==> config.mk <==
export PLATFORM = ihp-sg13g2
export DESIGN_NAME = io_periph
export DESIGN_NICKNAME = d
export VERILOG_FILES = /design/src/rtl/io_periph_pkg.sv /design/src/rtl/io_periph_sync2.sv /design/src/rtl/io_periph.sv
export SDC_FILE = /design/constraint.sdc
export NUM_CORES = 1
export LEC_CHECK = 0
export BUFFER_PORTS_ARGS = -buffer_cell sg13g2_buf_2
export CAP_MARGIN = 20
export CORE_MARGIN = 35
export CORE_UTILIZATION = 35
export DETAILED_ROUTE_END_ITERATION = 10
export GPL_TIMING_DRIVEN = 0
export PLACE_DENSITY = 0.55
export SYNTH_ARGS = -nofsm -noshare
export SYNTH_HDL_FRONTEND = slang
export SYNTH_SLANG_ARGS = --single-unit
==> constraint.sdc <==
create_clock -name clk -period 1.5 [get_ports clk]
set_input_delay 0.075 -clock clk [delete_from_list [all_inputs] [get_ports clk]]
set_output_delay 0.075 -clock clk [all_outputs]
set_load 0.01 [all_outputs]
==> src/rtl/io_periph_pkg.sv <==
// io_periph_pkg: shared register map, bit positions and helpers for the io_periph block
package io_periph_pkg;
  localparam logic [9:0] IO_BASE   = 10'h100;
  localparam logic [7:0] IO_BTN    = 8'h00;
  localparam logic [7:0] IO_PRESS  = 8'h02;
  localparam logic [7:0] IO_LED    = 8'h04;
  localparam logic [7:0] IO_TIMER  = 8'h06;
  localparam logic [7:0] IO_FRAMES = 8'h08;
  localparam logic [7:0] IO_STATUS = 8'h0A;
  localparam logic [7:0] IO_IRQEN  = 8'h0C;
  localparam int ST_VSYNC  = 0;
  localparam int ST_PRESS  = 1;
  localparam int IRQ_VSYNC = ST_VSYNC;
  localparam int IRQ_PRESS = ST_PRESS;
  function automatic logic [15:0] merge(input logic [15:0] old, input logic [15:0] nw,
                                        input logic [1:0] be);
    return {be[1] ? nw[15:8] : old[15:8], be[0] ? nw[7:0] : old[7:0]};
  endfunction
endpackage

==> src/rtl/io_periph_sync2.sv <==
// sync2: two-flop synchroniser; d_i asynchronous input, q_o synchronised to clk
module sync2 #(
  parameter int WIDTH = 1
) (
  input  logic             clk,
  input  logic             nreset,
  input  logic [WIDTH-1:0] d_i,
  output logic [WIDTH-1:0] q_o
);
  logic [WIDTH-1:0] meta_q;
  always_ff @(posedge clk or negedge nreset)
    if (!nreset) {q_o, meta_q} <= '0;
    else {q_o, meta_q} <= {meta_q, d_i};
endmodule

==> src/rtl/io_periph.sv <==
// io_periph: CPU-bus I/O responder (buttons, press flags, LEDs, timer, frame counter, irq)
//   clk/nreset: CPU clock, async active-low reset
//   sel/en/wr/wide/addr/din/dout: bus access (registered read data, 1-cycle latency)
//   btn_raw/vsync_raw: asynchronous inputs; led: LED register; irq: registered level irq
module io_periph
  import io_periph_pkg::*;
#(
  parameter int DEBOUNCE_CYCLES = 250000,
  parameter int TIMER_PRESCALE  = 25
) (
  input  logic        clk,
  input  logic        nreset,
  input  logic        sel,
  input  logic        en,
  input  logic        wr,
  input  logic        wide,
  input  logic [7:0]  addr,
  input  logic [15:0] din,
  output logic [15:0] dout,
  input  logic [6:0]  btn_raw,
  input  logic        vsync_raw,
  output logic [7:0]  led,
  output logic        irq
);
  localparam int DW = $clog2(DEBOUNCE_CYCLES + 1);
  localparam int PW = $clog2(TIMER_PRESCALE + 1);
  logic [6:0] btn_s;
  logic vs_s;
  sync2 #(.WIDTH(7)) u_btn_sync (.clk, .nreset, .d_i(btn_raw), .q_o(btn_s));
  sync2 #(.WIDTH(1)) u_vs_sync (.clk, .nreset, .d_i(vsync_raw), .q_o(vs_s));
  logic [DW-1:0] deb_q, deb_d;
  logic [PW-1:0] pre_q, pre_d;
  logic [6:0] btn_q, btn_d, samp_q, samp_d, press_q, press_d;
  logic [7:0] led_q, led_d;
  logic [15:0] timer_q, timer_d, frames_q, frames_d, dout_q, dout_d;
  logic [1:0] irqen_q, irqen_d;
  logic vs_prev_q, vs_seen_q, vs_seen_d, irq_q, irq_d;
  logic acc_wr, tick, pre_wrap, vs_edge;
  logic [7:0] woff;
  logic [1:0] be, status;
  logic [15:0] wdata, rdata;
  logic [6:0] agree, press_clr;
  always_comb begin
    acc_wr = sel & en & wr;
    woff = {addr[7:1], 1'b0};
    // byte data arrives on din[7:0]; replicate so either lane can take it
    be = wide ? 2'b11 : (addr[0] ? 2'b10 : 2'b01);
    wdata = wide ? din : {din[7:0], din[7:0]};
    status = '0;
    status[ST_VSYNC] = vs_seen_q;
    status[ST_PRESS] = |press_q;
    tick = deb_q == DW'(DEBOUNCE_CYCLES - 1);
    deb_d = tick ? '0 : deb_q + DW'(1);
    samp_d = tick ? btn_s : samp_q;
    // a bit moves only when this tick's sample matches the previous tick's
    agree = ~(btn_s ^ samp_q);
    btn_d = tick ? (agree & btn_s) | (~agree & btn_q) : btn_q;
    press_clr = (acc_wr && woff == IO_PRESS && be[0]) ? wdata[6:0] : '0;
    press_d = (press_q & ~press_clr) | (btn_d & ~btn_q);
    led_d = (acc_wr && woff == IO_LED && be[0]) ? wdata[7:0] : led_q;
    pre_wrap = pre_q == PW'(TIMER_PRESCALE - 1);
    timer_d = (acc_wr && woff == IO_TIMER) ? merge(timer_q, wdata, be) : timer_q + 16'(pre_wrap);
    pre_d = ((acc_wr && woff == IO_TIMER) || pre_wrap) ? '0 : pre_q + PW'(1);
    vs_edge = vs_s & ~vs_prev_q;
    frames_d = frames_q + 16'(vs_edge);
    vs_seen_d = (vs_seen_q & ~(acc_wr && woff == IO_STATUS && be[0] && wdata[ST_VSYNC])) | vs_edge;
    irqen_d = (acc_wr && woff == IO_IRQEN && be[0]) ? wdata[1:0] : irqen_q;
    irq_d = |(irqen_q & status);
    rdata = woff == IO_BTN    ? {9'b0, btn_q} :
            woff == IO_PRESS  ? {9'b0, press_q} :
            woff == IO_LED    ? {8'b0, led_q} :
            woff == IO_TIMER  ? timer_q :
            woff == IO_FRAMES ? frames_q :
            woff == IO_STATUS ? {14'b0, status} :
            woff == IO_IRQEN  ? {14'b0, irqen_q} : 16'h0;
    dout_d = (sel & en & ~wr) ? (wide ? rdata : {8'h0, addr[0] ? rdata[15:8] : rdata[7:0]}) : dout_q;
  end
  always_ff @(posedge clk or negedge nreset)
    if (!nreset) begin
      deb_q <= '0;
      pre_q <= '0;
      btn_q <= '0;
      samp_q <= '0;
      press_q <= '0;
      led_q <= '0;
      timer_q <= '0;
      frames_q <= '0;
      dout_q <= '0;
      irqen_q <= '0;
      vs_prev_q <= 1'b0;
      vs_seen_q <= 1'b0;
      irq_q <= 1'b0;
    end else begin
      deb_q <= deb_d;
      pre_q <= pre_d;
      btn_q <= btn_d;
      samp_q <= samp_d;
      press_q <= press_d;
      led_q <= led_d;
      timer_q <= timer_d;
      frames_q <= frames_d;
      dout_q <= dout_d;
      irqen_q <= irqen_d;
      vs_prev_q <= vs_s;
      vs_seen_q <= vs_seen_d;
      irq_q <= irq_d;
    end
  assign dout = dout_q;
  assign led = led_q;
  assign irq = irq_q;
endmodule

==> report_table.html, run 1 <==
<table>
<tr><th>Metric</th><th>Value</th></tr>
<tr><th colspan="2">Run status</th></tr>
<tr><td>Result of the run</td><td>finished with violations</td></tr>
<tr><td>Violated checks</td><td>fanout limit</td></tr>
<tr><th colspan="2">Floorplan</th></tr>
<tr><td>X dimension of the die</td><td>246 um</td></tr>
<tr><td>Site Rows</td><td>45</td></tr>
<tr><td>Std-Cell Core Area</td><td>29,900 um^2</td></tr>
<tr><td>Die area</td><td>60,400 um^2</td></tr>
<tr><td>Tapcells inserted</td><td>0</td></tr>
<tr><td>Number of top-level pins</td><td>63</td></tr>
<tr><td>Chip Height</td><td>246 um</td></tr>
<tr><td>Initial Utilization</td><td>0.362</td></tr>
<tr><th colspan="2">Clock tree</th></tr>
<tr><td>CTS Sinks</td><td>121</td></tr>
<tr><td>Clock transition time at the flip-flop clock pins of the worst setup and hold paths</td><td>0.02 ns</td></tr>
<tr><td>Level count of the clock H-tree</td><td>5</td></tr>
<tr><td>Worst-case clock buffer depth</td><td>3</td></tr>
<tr><td>Latest clock arrival within the worst-skew pair</td><td>0.37 ns</td></tr>
<tr><td>Number of CTS-inserted buffers</td><td>49</td></tr>
<tr><td>Clock tree from TritonCTS</td><td>built</td></tr>
<tr><td>Root Buffer</td><td>sg13g2_buf_8</td></tr>
<tr><th colspan="2">Layout</th></tr>
<tr><td># fillers</td><td>1,737</td></tr>
<tr><td>Leading cell type in the layout, fill and taps excluded</td><td>sg13g2_dfrbpq_1</td></tr>
<tr><td>Final design utilization</td><td>0.455</td></tr>
<tr><td>Final cell count without fillers</td><td>770</td></tr>
<tr><td>Syn-to-layout area delta</td><td>25.7%</td></tr>
<tr><td>Share of post-route cells with drive strength above 1</td><td>0.194</td></tr>
<tr><td>Post-layout net count</td><td>803</td></tr>
<tr><td>Antenna diode count</td><td>0</td></tr>
<tr><td>Most frequent cells in the layout</td><td>sg13g2_dfrbpq_1, sg13g2_buf_2, sg13g2_buf_1</td></tr>
<tr><th colspan="2">Job</th></tr>
<tr><td>Maxcap violations</td><td>0</td></tr>
<tr><th colspan="2">Synth</th></tr>
<tr><td>Cell Area, Synth</td><td>10,800 um^2</td></tr>
<tr><td>Gate count of the mapped netlist</td><td>590</td></tr>
<tr><td>Number of synthesized register bits</td><td>121</td></tr>
<tr><td>Seq/Total Area, Yosys</td><td>0.548</td></tr>
<tr><td>Most area-consuming cells after synthesis</td><td>sg13g2_dfrbpq_1, sg13g2_o21ai_1, sg13g2_mux2_1</td></tr>
<tr><td>Commonest register cell after synthesis</td><td>sg13g2_dfrbpq_1</td></tr>
<tr><td>Yosys top cell by area</td><td>sg13g2_dfrbpq_1</td></tr>
<tr><td>YS warnings</td><td>1</td></tr>
<tr><td>Portion of synthesized cell area occupied by the leading cell type</td><td>0.548</td></tr>
<tr><td>Unique masters post-synth</td><td>35</td></tr>
<tr><td>Synth Net Count</td><td>628</td></tr>
<tr><td>Per-instance average area after synthesis</td><td>18.3 um^2</td></tr>
<tr><th colspan="2">Setup path</th></tr>
<tr><td>Worst Setup Path Type</td><td>flip-flop to flip-flop</td></tr>
<tr><td>Longest individual stage delay on the worst path</td><td>0.22 ns</td></tr>
<tr><td>Most frequent CP cell</td><td>sg13g2_buf_8</td></tr>
<tr><td>Worst-path fanout max</td><td>8</td></tr>
<tr><td>Critical Path RT</td><td>1.73 ns</td></tr>
<tr><td>Nature of the critical path startpoint</td><td>flip-flop</td></tr>
<tr><td>Signal arrival time at the worst endpoint</td><td>1.67 ns</td></tr>
<tr><td>Critical Path Sink Type</td><td>flip-flop</td></tr>
<tr><td>Critical path buffer and inverter count</td><td>4</td></tr>
<tr><td>Cell type group with the largest total delay on the critical path</td><td>simple AND/OR/NAND/NOR gates</td></tr>
<tr><td>Cell type of the slowest stage on the worst timing path</td><td>sg13g2_and4_2</td></tr>
<tr><td>Cell Chain, Critical Path</td><td>buf_8 -&gt; and4_1 -&gt; buf_4 -&gt; and4_2 -&gt; buf_8 -&gt; buf_2 -&gt; nand3_1 -&gt; a21o_1 -&gt; a221oi_1</td></tr>
<tr><th colspan="2">STA</th></tr>
<tr><td>Smallest hold slack</td><td>0.0200 ns</td></tr>
<tr><td>Setup repair after global routing missed its margin</td><td>false</td></tr>
<tr><td>Final Hold Viols</td><td>0</td></tr>
<tr><td>Fin crit share</td><td>0.960</td></tr>
<tr><td>Number of max-fanout violations in the final report</td><td>1</td></tr>
<tr><td>Setup Viol. Count Final</td><td>0</td></tr>
<tr><td>Minimum clock period</td><td>1.44 ns</td></tr>
<tr><td>Final setup skew</td><td>0.00821 ns</td></tr>
<tr><td>Worst Max-Slew Pin Slew</td><td>0.351 ns</td></tr>
<tr><td>Achievable frequency</td><td>0.694 GHz</td></tr>
<tr><td>Total count of max-transition violations in the final report</td><td>0</td></tr>
<tr><td>Max_slew headroom</td><td>0.860</td></tr>
<tr><th colspan="2">GRT</th></tr>
<tr><td>Number of antenna violations at the first check in global routing</td><td>0</td></tr>
<tr><td>Wire length of the first global-routing pass</td><td>36.3 mm</td></tr>
<tr><td>Maximum number of pins on one net before global-route repair</td><td>17</td></tr>
<tr><td>Via count of the first global-routing pass</td><td>5,148</td></tr>
<tr><td>Global router's overall resource usage</td><td>0.0523</td></tr>
<tr><td>Aggregate global routing overflow</td><td>0</td></tr>
<tr><th colspan="2">Detailed routing</th></tr>
<tr><td>Final wirelength</td><td>23.9 mm</td></tr>
<tr><td>Post-DRT Antenna Nets</td><td>0</td></tr>
<tr><td>Routed wire length on Metal3</td><td>10.9 mm</td></tr>
<tr><td>Average routed wire per standard cell</td><td>31.1 um</td></tr>
<tr><td>Detailed-route DRC error count</td><td>0</td></tr>
<tr><td>Via density</td><td>6.49</td></tr>
<tr><td>Amount of wire on Metal4 after detailed routing</td><td>749 um</td></tr>
<tr><td>Number of iterations in the first detailed-routing pass</td><td>5</td></tr>
<tr><td>Routed via count</td><td>4,999</td></tr>
<tr><td>Routed Metal2 length</td><td>12.3 mm</td></tr>
<tr><td>Iteration-0 DRC Markers</td><td>251</td></tr>
<tr><th colspan="2">Place</th></tr>
<tr><td>Cell count after placement</td><td>691</td></tr>
<tr><td>Final Wtd Congestion</td><td>0.523</td></tr>
<tr><td>Number of buffers added on ports</td><td>59</td></tr>
<tr><td>DP HPWL</td><td>18.1 mm</td></tr>
<tr><th colspan="2">Pwr</th></tr>
<tr><td>Power per cell area</td><td>723 nW/um^2</td></tr>
<tr><td>Leak Pwr</td><td>1120 nW</td></tr>
<tr><td>VDD IR max</td><td>9890 uV</td></tr>
<tr><td>Overall power of the completed layout</td><td>0.00984 W</td></tr>
<tr><th colspan="2">Hold path</th></tr>
<tr><td>Worst hold path class</td><td>primary input to flip-flop</td></tr>
</table>
per-layer routing:
metal | GRT usage | part of all wire
Metal5 | 0 | 0
Metal2 | 0.126 | 0.51
Metal3 | 0.0859 | 0.46
Metal4 | 0.00161 | 0.031
logic make-up (layout without fill, tap and decap cells):
logic type / after synthesis / in the layout / synth area share
simple gates: 197 / 197 / 0.175
compound gates: 134 / 134 / 0.128
xor+xnor: 37 / 37 / 0.0496
mux: 22 / 22 / 0.0387
buf+inv: 79 / 259 / 0.0607
flops: 121 / 121 / 0.548
through the flow:
step | setup TNS (ns) | setup WS, ns | cell area (um^2)
4_1_cts | 0 | 0.0127 | 13600
2_1_floorplan | 0 | 0.269 | 10800
3_3_place_gp | -37.08 | -0.338 | 11400
5_1_grt | 0 | 0.00408 | 13600
6_report | 0 | 0.0596 | 13600
3_5_place_dp | -3.16 | -0.283 | 11700
where the power goes:
part | switching, W | total (W) | internal (W)
Clock | 0.00125 | 0.00442 | 0.00317
Combinational | 0.000313 | 0.000673 | 0.000360
Sequential | 0.000139 | 0.00475 | 0.00461
Total | 0.00170 | 0.00984 | 0.00814
sequential cells by signal (all words and copies together) (netlist names):
| name | cells |
|---|---|
| u_vs_sync.meta_q | 1 |
| deb_q | 18 |
| press_q | 7 |
| irq | 1 |
| vs_prev_q | 1 |
| vs_seen_q | 1 |
| u_btn_sync.q_o | 7 |
| dout | 16 |
| irqen_q | 2 |
| samp_q | 7 |
| u_vs_sync.q_o | 1 |
| led | 8 |
| btn_q | 7 |
| frames_q | 16 |
| pre_q | 5 |
| u_btn_sync.meta_q | 7 |
| timer_q | 16 |
worst register-to-register path, stage delays in order, from the launching register on:
cell	delay [ns]
sg13g2_dfrbpq_1	0.19
sg13g2_buf_8	0.08
sg13g2_and4_1	0.16
sg13g2_buf_4	0.10
sg13g2_and4_2	0.22
sg13g2_buf_8	0.09
sg13g2_buf_2	0.11
sg13g2_nand3_1	0.10
sg13g2_a21o_1	0.14
sg13g2_a221oi_1	0.11
path summary, 6_finish.rpt:
path / from / to / slack (ns) / cells after the start
setup reg to reg: timer_q[0]$_DFFE_PN0P_ / timer_q[8]$_DFFE_PN0P_ / 0.06 / 9
min in group asynchronous: nreset / timer_q[14]$_DFFE_PN0P_ / 0.20 / 3
setup / recovery: timer_q[0]$_DFFE_PN0P_ / timer_q[8]$_DFFE_PN0P_ / 0.06 / 9
max in group asynchronous: nreset / deb_q[2]$_DFF_PN0_ / 0.65 / 5
hold reg to reg: u_btn_sync.meta_q[5]$_DFF_PN0_ / u_btn_sync.q_o[5]$_DFF_PN0_ / 0.19 / 0
hold / removal: din[9] / timer_q[9]$_DFFE_PN0P_ / 0.02 / 4
synth_stat cells, drive strengths merged (4+ instances only):
library cell,number
dfrbpq,121
o21ai,55
buf,44
nand2,40
inv,35
nand3,32
a21oi,31
a22oi,23
nor2,23
a221oi,21
mux2,21
xnor2,20
and2,17
xor2,17
nor3,15
nand4,13
nand3b,11
nor2b,11
nor4,10
nand2b,7
and4,6
and3,5
a21o,4
area by class of cell:
type / instances / area, um^2 / share of cell area
Multi-Input combinational cell: 390 / 4250 / 0.312
Buffer: 44 / 466 / 0.0343
Sequential cell: 121 / 5930 / 0.436
Timing Repair Buffer: 124 / 1230 / 0.0906
Clock buffer: 49 / 1500 / 0.111
Clock inverter: 7 / 38.1 / 0.00280
Inverter: 35 / 191 / 0.0140
repair_timing:
| action | CTS | global route |
|---|---|---|
| setup endpoints to repair | 11 | 15 |
| endpoints found under the hold margin | 30 | 0 |
| gates resized for setup | 3 | 6 |
| hold buffers | 23 | 0 |
| pin swaps | 0 | 3 |
| setup buffers | 0 | 0 |
Power figures use the tool's default switching activity.
==> inputs of run 2 (changes only) <==
--- a/config.mk
+++ b/config.mk
@@ -12,6 +12,7 @@
 export DETAILED_ROUTE_END_ITERATION = 10
 export GPL_TIMING_DRIVEN = 0
 export PLACE_DENSITY = 0.55
+export SETUP_SLACK_MARGIN = 0.2
 export SYNTH_ARGS = -nofsm -noshare
 export SYNTH_HDL_FRONTEND = slang
 export SYNTH_SLANG_ARGS = --single-unit
==> run 2 against run 1 <==
Effect of this change: the run still ends with fanout limit unresolved; die area is the same; sequential share of layout area shrank 1.0 points; first-iteration DRC count rose by 12%; non-clock buffer count up 30; largest cell class unchanged; largest power group unchanged.
==> report_table.html, run 2 (synthesis results as in run 1) <==
<table>
<tr><th>Metric</th><th>Value</th></tr>
<tr><th colspan="2">STA</th></tr>
<tr><td>Max_slew headroom</td><td>0.857 (-0.00310)</td></tr>
<tr><td>Number of max-fanout violations in the final report</td><td>1 (unchanged)</td></tr>
<tr><td>Final Hold Viols</td><td>0 (unchanged)</td></tr>
<tr><td>PnR worst setup slack</td><td>0.195 ns (+0.135 ns)</td></tr>
<tr><td>Setup Viol. Count Final</td><td>0 (unchanged)</td></tr>
<tr><td>Minimum clock period</td><td>1.31 ns (-0.135 ns)</td></tr>
<tr><td>Setup TNS</td><td>0 ns (unchanged)</td></tr>
<tr><td>Final setup skew</td><td>0.00464 ns (-0.00357 ns)</td></tr>
<tr><td>Setup repair after global routing missed its margin</td><td>true</td></tr>
<tr><td>Total count of max-transition violations in the final report</td><td>0 (unchanged)</td></tr>
<tr><td>Achievable frequency</td><td>0.766 GHz (+10%)</td></tr>
<tr><td>Worst Max-Slew Pin Slew</td><td>0.359 ns (+0.00776 ns)</td></tr>
<tr><td>Fin crit share</td><td>0.870 (-0.0902)</td></tr>
<tr><th colspan="2">Hold path</th></tr>
<tr><td>Worst hold path class</td><td>primary input to flip-flop</td></tr>
<tr><th colspan="2">Setup path</th></tr>
<tr><td>Longest individual stage delay on the worst path</td><td>0.19 ns (-0.03 ns)</td></tr>
<tr><td>Critical Path RT</td><td>1.74 ns (about the same)</td></tr>
<tr><td>Worst Setup Path Type</td><td>flip-flop to flip-flop</td></tr>
<tr><td>Cell type group with the largest total delay on the critical path</td><td>simple AND/OR/NAND/NOR gates</td></tr>
<tr><td>Nature of the critical path startpoint</td><td>flip-flop</td></tr>
<tr><td>Critical path buffer and inverter count</td><td>4 (unchanged)</td></tr>
<tr><td>Most frequent CP cell</td><td>sg13g2_buf_8</td></tr>
<tr><td>Cell Chain, Critical Path</td><td>buf_8 -&gt; and4_1 -&gt; buf_8 -&gt; and4_2 -&gt; buf_8 -&gt; buf_16 -&gt; nand4_1 -&gt; xor2_1 -&gt; a21oi_1</td></tr>
<tr><td>Critical Path Sink Type</td><td>flip-flop</td></tr>
<tr><td>Cell type of the slowest stage on the worst timing path</td><td>sg13g2_and4_2</td></tr>
<tr><td>Signal arrival time at the worst endpoint</td><td>1.54 ns (-0.13 ns)</td></tr>
<tr><td>Worst-path fanout max</td><td>8 (unchanged)</td></tr>
<tr><th colspan="2">Layout</th></tr>
<tr><td>Most frequent cells in the layout</td><td>sg13g2_dfrbpq_1, sg13g2_buf_1, sg13g2_buf_2</td></tr>
<tr><td>Final cell count without fillers</td><td>800 (+3.9%)</td></tr>
<tr><td>Leading cell type in the layout, fill and taps excluded</td><td>sg13g2_dfrbpq_1</td></tr>
<tr><td>Syn-to-layout area delta</td><td>29.1%</td></tr>
<tr><td>Largest reg by FF count</td><td>deb_q</td></tr>
<tr><td>Antenna diode count</td><td>0 (unchanged)</td></tr>
<tr><td>Share of post-route cells with drive strength above 1</td><td>0.205 (+0.0115)</td></tr>
<tr><td>Non-Filler Cell Area, Final</td><td>14,000 um^2 (+2.6%)</td></tr>
<tr><td>Post-layout net count</td><td>833 (+3.7%)</td></tr>
<tr><td>Flip-flop count of the largest register, all copies and words added</td><td>18 (unchanged)</td></tr>
<tr><th colspan="2">Place</th></tr>
<tr><td>Number of buffers added on ports</td><td>59 (unchanged)</td></tr>
<tr><td>DP Area</td><td>11,700 um^2 (unchanged)</td></tr>
<tr><td>DP HPWL</td><td>18.1 mm (unchanged)</td></tr>
<tr><td>Minimum setup slack after placement</td><td>-0.283 ns (unchanged)</td></tr>
<tr><td>Cell count after placement</td><td>691 (unchanged)</td></tr>
<tr><td>Final Wtd Congestion</td><td>0.523 (unchanged)</td></tr>
<tr><th colspan="2">Detailed routing</th></tr>
<tr><td>Detailed-route DRC error count</td><td>0 (unchanged)</td></tr>
<tr><td>Post-DRT Antenna Nets</td><td>0 (unchanged)</td></tr>
<tr><td>Number of iterations in the first detailed-routing pass</td><td>4 (-1)</td></tr>
<tr><td>Routed via count</td><td>5,140 (+2.8%)</td></tr>
<tr><td>Iteration-0 DRC Markers</td><td>282 (+12%)</td></tr>
<tr><td>Via density</td><td>6.43 (-1.0%)</td></tr>
<tr><td>Final wirelength</td><td>24.3 mm (+1.7%)</td></tr>
<tr><td>Average routed wire per standard cell</td><td>30.4 um (-2.2%)</td></tr>
<tr><th colspan="2">Clock tree</th></tr>
<tr><td>Number of CTS-inserted buffers</td><td>49 (unchanged)</td></tr>
<tr><td>Clock transition time at the flip-flop clock pins of the worst setup and hold paths</td><td>0.02 ns (about the same)</td></tr>
<tr><td>Worst-case clock buffer depth</td><td>3 (unchanged)</td></tr>
<tr><td>CTS Sinks</td><td>121 (unchanged)</td></tr>
<tr><td>Level count of the clock H-tree</td><td>5 (unchanged)</td></tr>
<tr><td>Latest clock arrival within the worst-skew pair</td><td>0.37 ns (about the same)</td></tr>
<tr><td>Root Buffer</td><td>sg13g2_buf_8</td></tr>
<tr><td>Clock tree from TritonCTS</td><td>built</td></tr>
<tr><th colspan="2">GRT</th></tr>
<tr><td>Aggregate global routing overflow</td><td>0 (unchanged)</td></tr>
<tr><td>Global router's overall resource usage</td><td>0.0524 (+0.0000777)</td></tr>
<tr><td>Wire length of the first global-routing pass</td><td>36.4 mm (+0.14%)</td></tr>
<tr><td>Number of antenna violations at the first check in global routing</td><td>0 (unchanged)</td></tr>
<tr><td>Maximum number of pins on one net before global-route repair</td><td>17 (unchanged)</td></tr>
<tr><td>Via count of the first global-routing pass</td><td>5,152 (+0.078%)</td></tr>
<tr><th colspan="2">Floorplan</th></tr>
<tr><td>Site Rows</td><td>45 (unchanged)</td></tr>
<tr><td>Std-Cell Core Area</td><td>29,900 um^2 (unchanged)</td></tr>
<tr><td>X dimension of the die</td><td>246 um (unchanged)</td></tr>
<tr><td>Number of top-level pins</td><td>63 (unchanged)</td></tr>
<tr><td>Tapcells inserted</td><td>0 (unchanged)</td></tr>
<tr><td>Chip Height</td><td>246 um (unchanged)</td></tr>
<tr><td>Die area</td><td>60,400 um^2 (unchanged)</td></tr>
<tr><td>Initial Utilization</td><td>0.362 (unchanged)</td></tr>
<tr><th colspan="2">Pwr</th></tr>
<tr><td>Portion of total power attributed to sequential cells</td><td>0.482 (about the same)</td></tr>
<tr><td>Share of total power consumed by net switching</td><td>0.173 (+0.000259)</td></tr>
<tr><td>VDD IR max</td><td>6810 uV (-31%)</td></tr>
<tr><td>Sw power</td><td>0.00171 W (+0.45%)</td></tr>
<tr><td>Internal</td><td>0.00816 W (+0.27%)</td></tr>
<tr><td>Combinational group share of total power</td><td>0.071 (+0.003)</td></tr>
<tr><td>Clock network power share</td><td>0.447 (-0.002)</td></tr>
<tr><td>Leak Pwr</td><td>1100 nW (-1.3%)</td></tr>
<tr><td>Power per cell area</td><td>706 nW/um^2 (-2.3%)</td></tr>
<tr><th colspan="2">Run status</th></tr>
<tr><td>Violated checks</td><td>fanout limit</td></tr>
<tr><td>Result of the run</td><td>finished with violations</td></tr>
<tr><th colspan="2">Job</th></tr>
<tr><td>Maxcap violations</td><td>0 (unchanged)</td></tr>
</table>
run 2: final cells by class:
class / instances / area (um^2)
plain buffers: 44 / 508
clock buffers: 49 / 1500
clock inverters: 7 / 38.1
fillers: 1713 / 15900
inverters: 35 / 191
multi-input cells: 390 / 4270
flip-flops and latches: 121 / 5940
repair buffers: 154 / 1520
run 2: path summary, 6_finish.rpt:
check                                                     from                     endpoint  slack, ns  cells after the start
worst min-delay path                                    din[9]       timer_q[9]$_DFFE_PN0P_       0.02                      4
worst min register to register  u_btn_sync.meta_q[5]$_DFF_PN0_  u_btn_sync.q_o[5]$_DFF_PN0_       0.19                      0
worst max-delay path                    timer_q[0]$_DFFE_PN0P_      timer_q[14]$_DFFE_PN0P_       0.19                      9
worst max register to register          timer_q[0]$_DFFE_PN0P_      timer_q[14]$_DFFE_PN0P_       0.19                      9
min in group asynchronous                               nreset      u_vs_sync.q_o$_DFF_PN0_       0.20                      3
max in group asynchronous                               nreset           deb_q[2]$_DFF_PN0_       0.64                      5
run 2: worst register-to-register path: stages, from the launching register on:
cell             delay, ns
sg13g2_dfrbpq_2       0.18
sg13g2_buf_8          0.07
sg13g2_and4_1         0.16
sg13g2_buf_8          0.09
sg13g2_and4_2         0.19
sg13g2_buf_8          0.09
sg13g2_buf_16         0.07
sg13g2_nand4_1        0.11
sg13g2_xor2_1         0.13
sg13g2_a21oi_1        0.09
run 2: what timing repair did:
action,in CTS,in global routing
pin swaps,8,11
setup buffers,2,28
resized for setup,22,11
hold buffers,23,0
setup endpoints to repair,35,23
hold endpoints to repair,30,0
run 2: layer usage:
metal   up-vias  share of wire  track usage  wire [um]
Metal5        -              0            0          0
Metal4        0          0.030      0.00161        721
Metal3      118           0.45       0.0856      11000
Metal2     2411           0.52        0.126      12600
Metal1     2611              -            -          -
run 2: through the flow:
step / hold slack (ns) / utilization / total power (W)
2_1_floorplan: 0.107 / - / 0.00516
3_3_place_gp: 0.166 / 0.380 / 0.00540
3_5_place_dp: 0.167 / 0.390 / 0.00542
4_1_cts: 0.00321 / 0.458 / 0.00990
5_1_grt: 0.00369 / 0.468 / 0.0102
6_report: 0.0208 / 0.468 / 0.00987
run 2: power groups by stage:
stage               Combinational (W)  Clock (W)  Sequential (W)
floorplan                    0.000410          0         0.00475
global placement             0.000607          0         0.00479
detailed placement           0.000638          0         0.00478
CTS                          0.000681    0.00447         0.00475
global route                 0.000760    0.00464         0.00478
finish                       0.000697    0.00441         0.00476
==> inputs of run 3 (changes only) <==
--- a/config.mk
+++ b/config.mk
@@ -7,7 +7,6 @@
 export LEC_CHECK = 0
 export BUFFER_PORTS_ARGS = -buffer_cell sg13g2_buf_2
 export CAP_MARGIN = 20
-export CORE_MARGIN = 35
 export CORE_UTILIZATION = 35
 export DETAILED_ROUTE_END_ITERATION = 10
 export GPL_TIMING_DRIVEN = 0
==> run 3 against run 2 <==
Effect of this change: the run still ends with fanout limit unresolved; maximum frequency up 0.91%; cell area increased by 1.3%; clock power hardly changed; critical path depth unchanged; highest routed layer unchanged; via count rose by 1.1%; wire length fell by 3.0%; cell count rose by 0.88%; sequential share of layout area shrank 0.54 points; clock-buffer cell count stayed put; power rose by 0.31%; sequential cell count stayed put; worst hold slack improved by 0.00091 ns.
==> report_table.html, run 3 (synthesis results as in run 1) <==
<table>
<tr><th>Metric</th><th>Value</th></tr>
<tr><th colspan="2">Floorplan</th></tr>
<tr><td>Std-Cell Core Area</td><td>30,500 um^2 (+1.9%)</td></tr>
<tr><td>Die area</td><td>44,500 um^2 (-26%)</td></tr>
<tr><td>Initial Utilization</td><td>0.355 (-0.00690)</td></tr>
<tr><td>Tapcells inserted</td><td>0 (unchanged)</td></tr>
<tr><td>Number of top-level pins</td><td>63 (unchanged)</td></tr>
<tr><td>Chip Height</td><td>211 um (-14%)</td></tr>
<tr><td>X dimension of the die</td><td>211 um (-14%)</td></tr>
<tr><td>Site Rows</td><td>46 (+2.2%)</td></tr>
<tr><th colspan="2">Pwr</th></tr>
<tr><td>Portion of total power attributed to sequential cells</td><td>0.480 (-0.002)</td></tr>
<tr><td>Overall power of the completed layout</td><td>0.00990 W (+0.31%)</td></tr>
<tr><td>VDD IR max</td><td>8530 uV (+25%)</td></tr>
<tr><td>Power per cell area</td><td>700 nW/um^2 (-0.94%)</td></tr>
<tr><td>Leak Pwr</td><td>1130 nW (+2.3%)</td></tr>
<tr><td>Internal</td><td>0.00817 W (about the same)</td></tr>
<tr><td>Combinational group share of total power</td><td>0.071 (about the same)</td></tr>
<tr><td>Sw power</td><td>0.00173 W (+1.3%)</td></tr>
<tr><td>Clock network power share</td><td>0.448 (about the same)</td></tr>
<tr><td>Share of total power consumed by net switching</td><td>0.175 (+0.00176)</td></tr>
<tr><th colspan="2">Run status</th></tr>
<tr><td>Result of the run</td><td>finished with violations</td></tr>
<tr><td>Violated checks</td><td>fanout limit</td></tr>
<tr><th colspan="2">Detailed routing</th></tr>
<tr><td>Iteration-0 DRC Markers</td><td>278 (-1.4%)</td></tr>
<tr><td>Post-DRT Antenna Nets</td><td>0 (unchanged)</td></tr>
<tr><td>Detailed-route DRC error count</td><td>0 (unchanged)</td></tr>
<tr><td>Number of iterations in the first detailed-routing pass</td><td>4 (unchanged)</td></tr>
<tr><td>Via density</td><td>6.44 (+0.25%)</td></tr>
<tr><td>Routed wire length on Metal3</td><td>10.3 mm (-6.9%)</td></tr>
<tr><td>Routed via count</td><td>5,198 (+1.1%)</td></tr>
<tr><td>Amount of wire on Metal4 after detailed routing</td><td>829 um (+15%)</td></tr>
<tr><td>Final wirelength</td><td>23.6 mm (-3.0%)</td></tr>
<tr><td>Routed Metal2 length</td><td>12.5 mm (-0.62%)</td></tr>
<tr><td>Average routed wire per standard cell</td><td>29.2 um (-3.8%)</td></tr>
<tr><th colspan="2">Setup path</th></tr>
<tr><td>Worst-path fanout max</td><td>8 (unchanged)</td></tr>
<tr><td>Critical path buffer and inverter count</td><td>4 (unchanged)</td></tr>
<tr><td>Cell type of the slowest stage on the worst timing path</td><td>sg13g2_dfrbpq_2</td></tr>
<tr><td>Worst Setup Path Type</td><td>flip-flop to flip-flop</td></tr>
<tr><td>Cell type group with the largest total delay on the critical path</td><td>simple AND/OR/NAND/NOR gates</td></tr>
<tr><td>Critical Path Sink Type</td><td>flip-flop</td></tr>
<tr><td>Nature of the critical path startpoint</td><td>flip-flop</td></tr>
<tr><td>Cell Chain, Critical Path</td><td>buf_8 -&gt; and4_1 -&gt; buf_8 -&gt; and4_2 -&gt; buf_8 -&gt; buf_16 -&gt; nand3_1 -&gt; a21o_1 -&gt; a221oi_1</td></tr>
<tr><td>Longest individual stage delay on the worst path</td><td>0.18 ns (about the same)</td></tr>
<tr><td>Most frequent CP cell</td><td>sg13g2_buf_8</td></tr>
<tr><td>Critical Path RT</td><td>1.73 ns (about the same)</td></tr>
<tr><td>Signal arrival time at the worst endpoint</td><td>1.52 ns (-0.02 ns)</td></tr>
<tr><th colspan="2">STA</th></tr>
<tr><td>Number of max-fanout violations in the final report</td><td>1 (unchanged)</td></tr>
<tr><td>Final Hold Viols</td><td>0 (unchanged)</td></tr>
<tr><td>Max_slew headroom</td><td>0.857 (about the same)</td></tr>
<tr><td>Fin crit share</td><td>0.862 (-0.00781)</td></tr>
<tr><td>Achievable frequency</td><td>0.773 GHz (+0.91%)</td></tr>
<tr><td>Setup Viol. Count Final</td><td>0 (unchanged)</td></tr>
<tr><td>Final setup skew</td><td>0.00530 ns (+0.000665 ns)</td></tr>
<tr><td>Total count of max-transition violations in the final report</td><td>0 (unchanged)</td></tr>
<tr><td>Worst Max-Slew Pin Slew</td><td>0.358 ns (-0.000497 ns)</td></tr>
<tr><td>Minimum clock period</td><td>1.29 ns (-0.0117 ns)</td></tr>
<tr><td>Setup repair after global routing missed its margin</td><td>true</td></tr>
<tr><th colspan="2">Layout</th></tr>
<tr><td>Most frequent cells in the layout</td><td>sg13g2_dfrbpq_1, sg13g2_buf_1, sg13g2_buf_2</td></tr>
<tr><td>Share of post-route cells with drive strength above 1</td><td>0.211 (+0.00566)</td></tr>
<tr><td>Final cell count without fillers</td><td>807 (+0.88%)</td></tr>
<tr><td>Leading cell type in the layout, fill and taps excluded</td><td>sg13g2_dfrbpq_1</td></tr>
<tr><td>Flip-flop count of the largest register, all copies and words added</td><td>18 (unchanged)</td></tr>
<tr><td>Final design utilization</td><td>0.464 (-0.00313)</td></tr>
<tr><td>Non-Filler Cell Area, Final</td><td>14,100 um^2 (+1.3%)</td></tr>
<tr><td>Syn-to-layout area delta</td><td>30.7%</td></tr>
<tr><td>Antenna diode count</td><td>0 (unchanged)</td></tr>
<tr><td>Largest reg by FF count</td><td>deb_q</td></tr>
<tr><td>Post-layout net count</td><td>840 (+0.84%)</td></tr>
<tr><th colspan="2">GRT</th></tr>
<tr><td>Via count of the first global-routing pass</td><td>5,279 (+2.5%)</td></tr>
<tr><td>Maximum number of pins on one net before global-route repair</td><td>17 (unchanged)</td></tr>
<tr><td>Wire length of the first global-routing pass</td><td>36.2 mm (-0.49%)</td></tr>
<tr><td>Global router's overall resource usage</td><td>0.0710 (+0.0186)</td></tr>
<tr><td>Number of antenna violations at the first check in global routing</td><td>0 (unchanged)</td></tr>
<tr><td>Aggregate global routing overflow</td><td>0 (unchanged)</td></tr>
<tr><th colspan="2">Clock tree</th></tr>
<tr><td>Clock transition time at the flip-flop clock pins of the worst setup and hold paths</td><td>0.03 ns (about the same)</td></tr>
<tr><td>Worst-case clock buffer depth</td><td>3 (unchanged)</td></tr>
<tr><td>Level count of the clock H-tree</td><td>5 (unchanged)</td></tr>
<tr><td>Root Buffer</td><td>sg13g2_buf_8</td></tr>
<tr><td>Latest clock arrival within the worst-skew pair</td><td>0.37 ns (about the same)</td></tr>
<tr><td>CTS Sinks</td><td>121 (unchanged)</td></tr>
<tr><td>Clock tree from TritonCTS</td><td>built</td></tr>
<tr><td>Number of CTS-inserted buffers</td><td>49 (unchanged)</td></tr>
<tr><th colspan="2">Place</th></tr>
<tr><td>DP Area</td><td>11,700 um^2 (unchanged)</td></tr>
<tr><td>Final Wtd Congestion</td><td>0.483 (-7.6%)</td></tr>
<tr><td>DP HPWL</td><td>17.3 mm (-4.3%)</td></tr>
<tr><td>Number of buffers added on ports</td><td>59 (unchanged)</td></tr>
<tr><td>Cell count after placement</td><td>691 (unchanged)</td></tr>
<tr><th colspan="2">Hold path</th></tr>
<tr><td>Worst hold path class</td><td>primary input to flip-flop</td></tr>
<tr><th colspan="2">Job</th></tr>
<tr><td>Maxcap violations</td><td>0 (unchanged)</td></tr>
</table>
==> run 3: path summary, 6_finish.rpt <==
kind | start | end | slack [ns] | depth (start not counted)
min | din[12] | timer_q[12]$_DFFE_PN0P_ | 0.02 | 4
min reg2reg | u_btn_sync.meta_q[6]$_DFF_PN0_ | u_btn_sync.q_o[6]$_DFF_PN0_ | 0.19 | 0
max in group asynchronous | nreset | pre_q[0]$_DFF_PN0_ | 0.58 | 5
max | timer_q[0]$_DFFE_PN0P_ | timer_q[8]$_DFFE_PN0P_ | 0.21 | 9
min in group asynchronous | nreset | timer_q[9]$_DFFE_PN0P_ | 0.13 | 2
max reg2reg | timer_q[0]$_DFFE_PN0P_ | timer_q[8]$_DFFE_PN0P_ | 0.21 | 9
==> run 3: timing repair <==
item	4_1_cts	5_1_grt
setup endpoints to repair	38	49
setup buffers	8	28
hold buffers	24	0
gates cloned	0	0
pin swaps	6	14
hold endpoints to repair	30	0
resized for setup	21	26
==> run 3: tightest hold or removal path, delay by kind of cell <==
kind / cells / cell delay (ns)
simple gates: 2 / 0.13
buf+inv: 1 / 0.06
compound gates: 1 / 0.06
==> run 3: routing by layer <==
metal | track usage | part of all wire | up-vias
Metal1 | - | - | 2625
Metal2 | 0.180 | 0.53 | 2436
Metal3 | 0.111 | 0.44 | 137
Metal4 | 0.000199 | 0.035 | 0
Metal5 | 0 | 0 | -
==> run 3: power groups by stage <==
stage,Combinational [W],Clock (W),Sequential (W)
after floorplan,0.000410,0,0.00475
after global placement,0.000602,0,0.00479
after detailed placement,0.000636,0,0.00478
after CTS,0.000682,0.00447,0.00475
after global routing,0.000777,0.00463,0.00477
final,0.000707,0.00444,0.00476
==> run 3: final cells by class <==
| cell class | count | area [um^2] |
|---|---|---|
| sequential | 121 | 5940 |
| fill | 1762 | 16300 |
| inverter | 35 | 191 |
| multi-input combinational | 390 | 4280 |
| clock buffer | 49 | 1500 |
| clock inverter | 7 | 38.1 |
| timing repair buffer | 161 | 1630 |
| buffer | 44 | 557 |
==> run 3: metrics by stage <==
| step | hold WS, ns | setup slack (ns) | setup TNS (ns) |
|---|---|---|---|
| 2_1_floorplan | 0.107 | 0.269 | 0 |
| 3_3_place_gp | 0.166 | -0.329 | -36.39 |
| 3_5_place_dp | 0.166 | -0.277 | -3.58 |
| 4_1_cts | 0.00396 | 0.199 | 0 |
| 5_1_grt | 0.0154 | 0.143 | 0 |
| 6_report | 0.0217 | 0.207 | 0 |
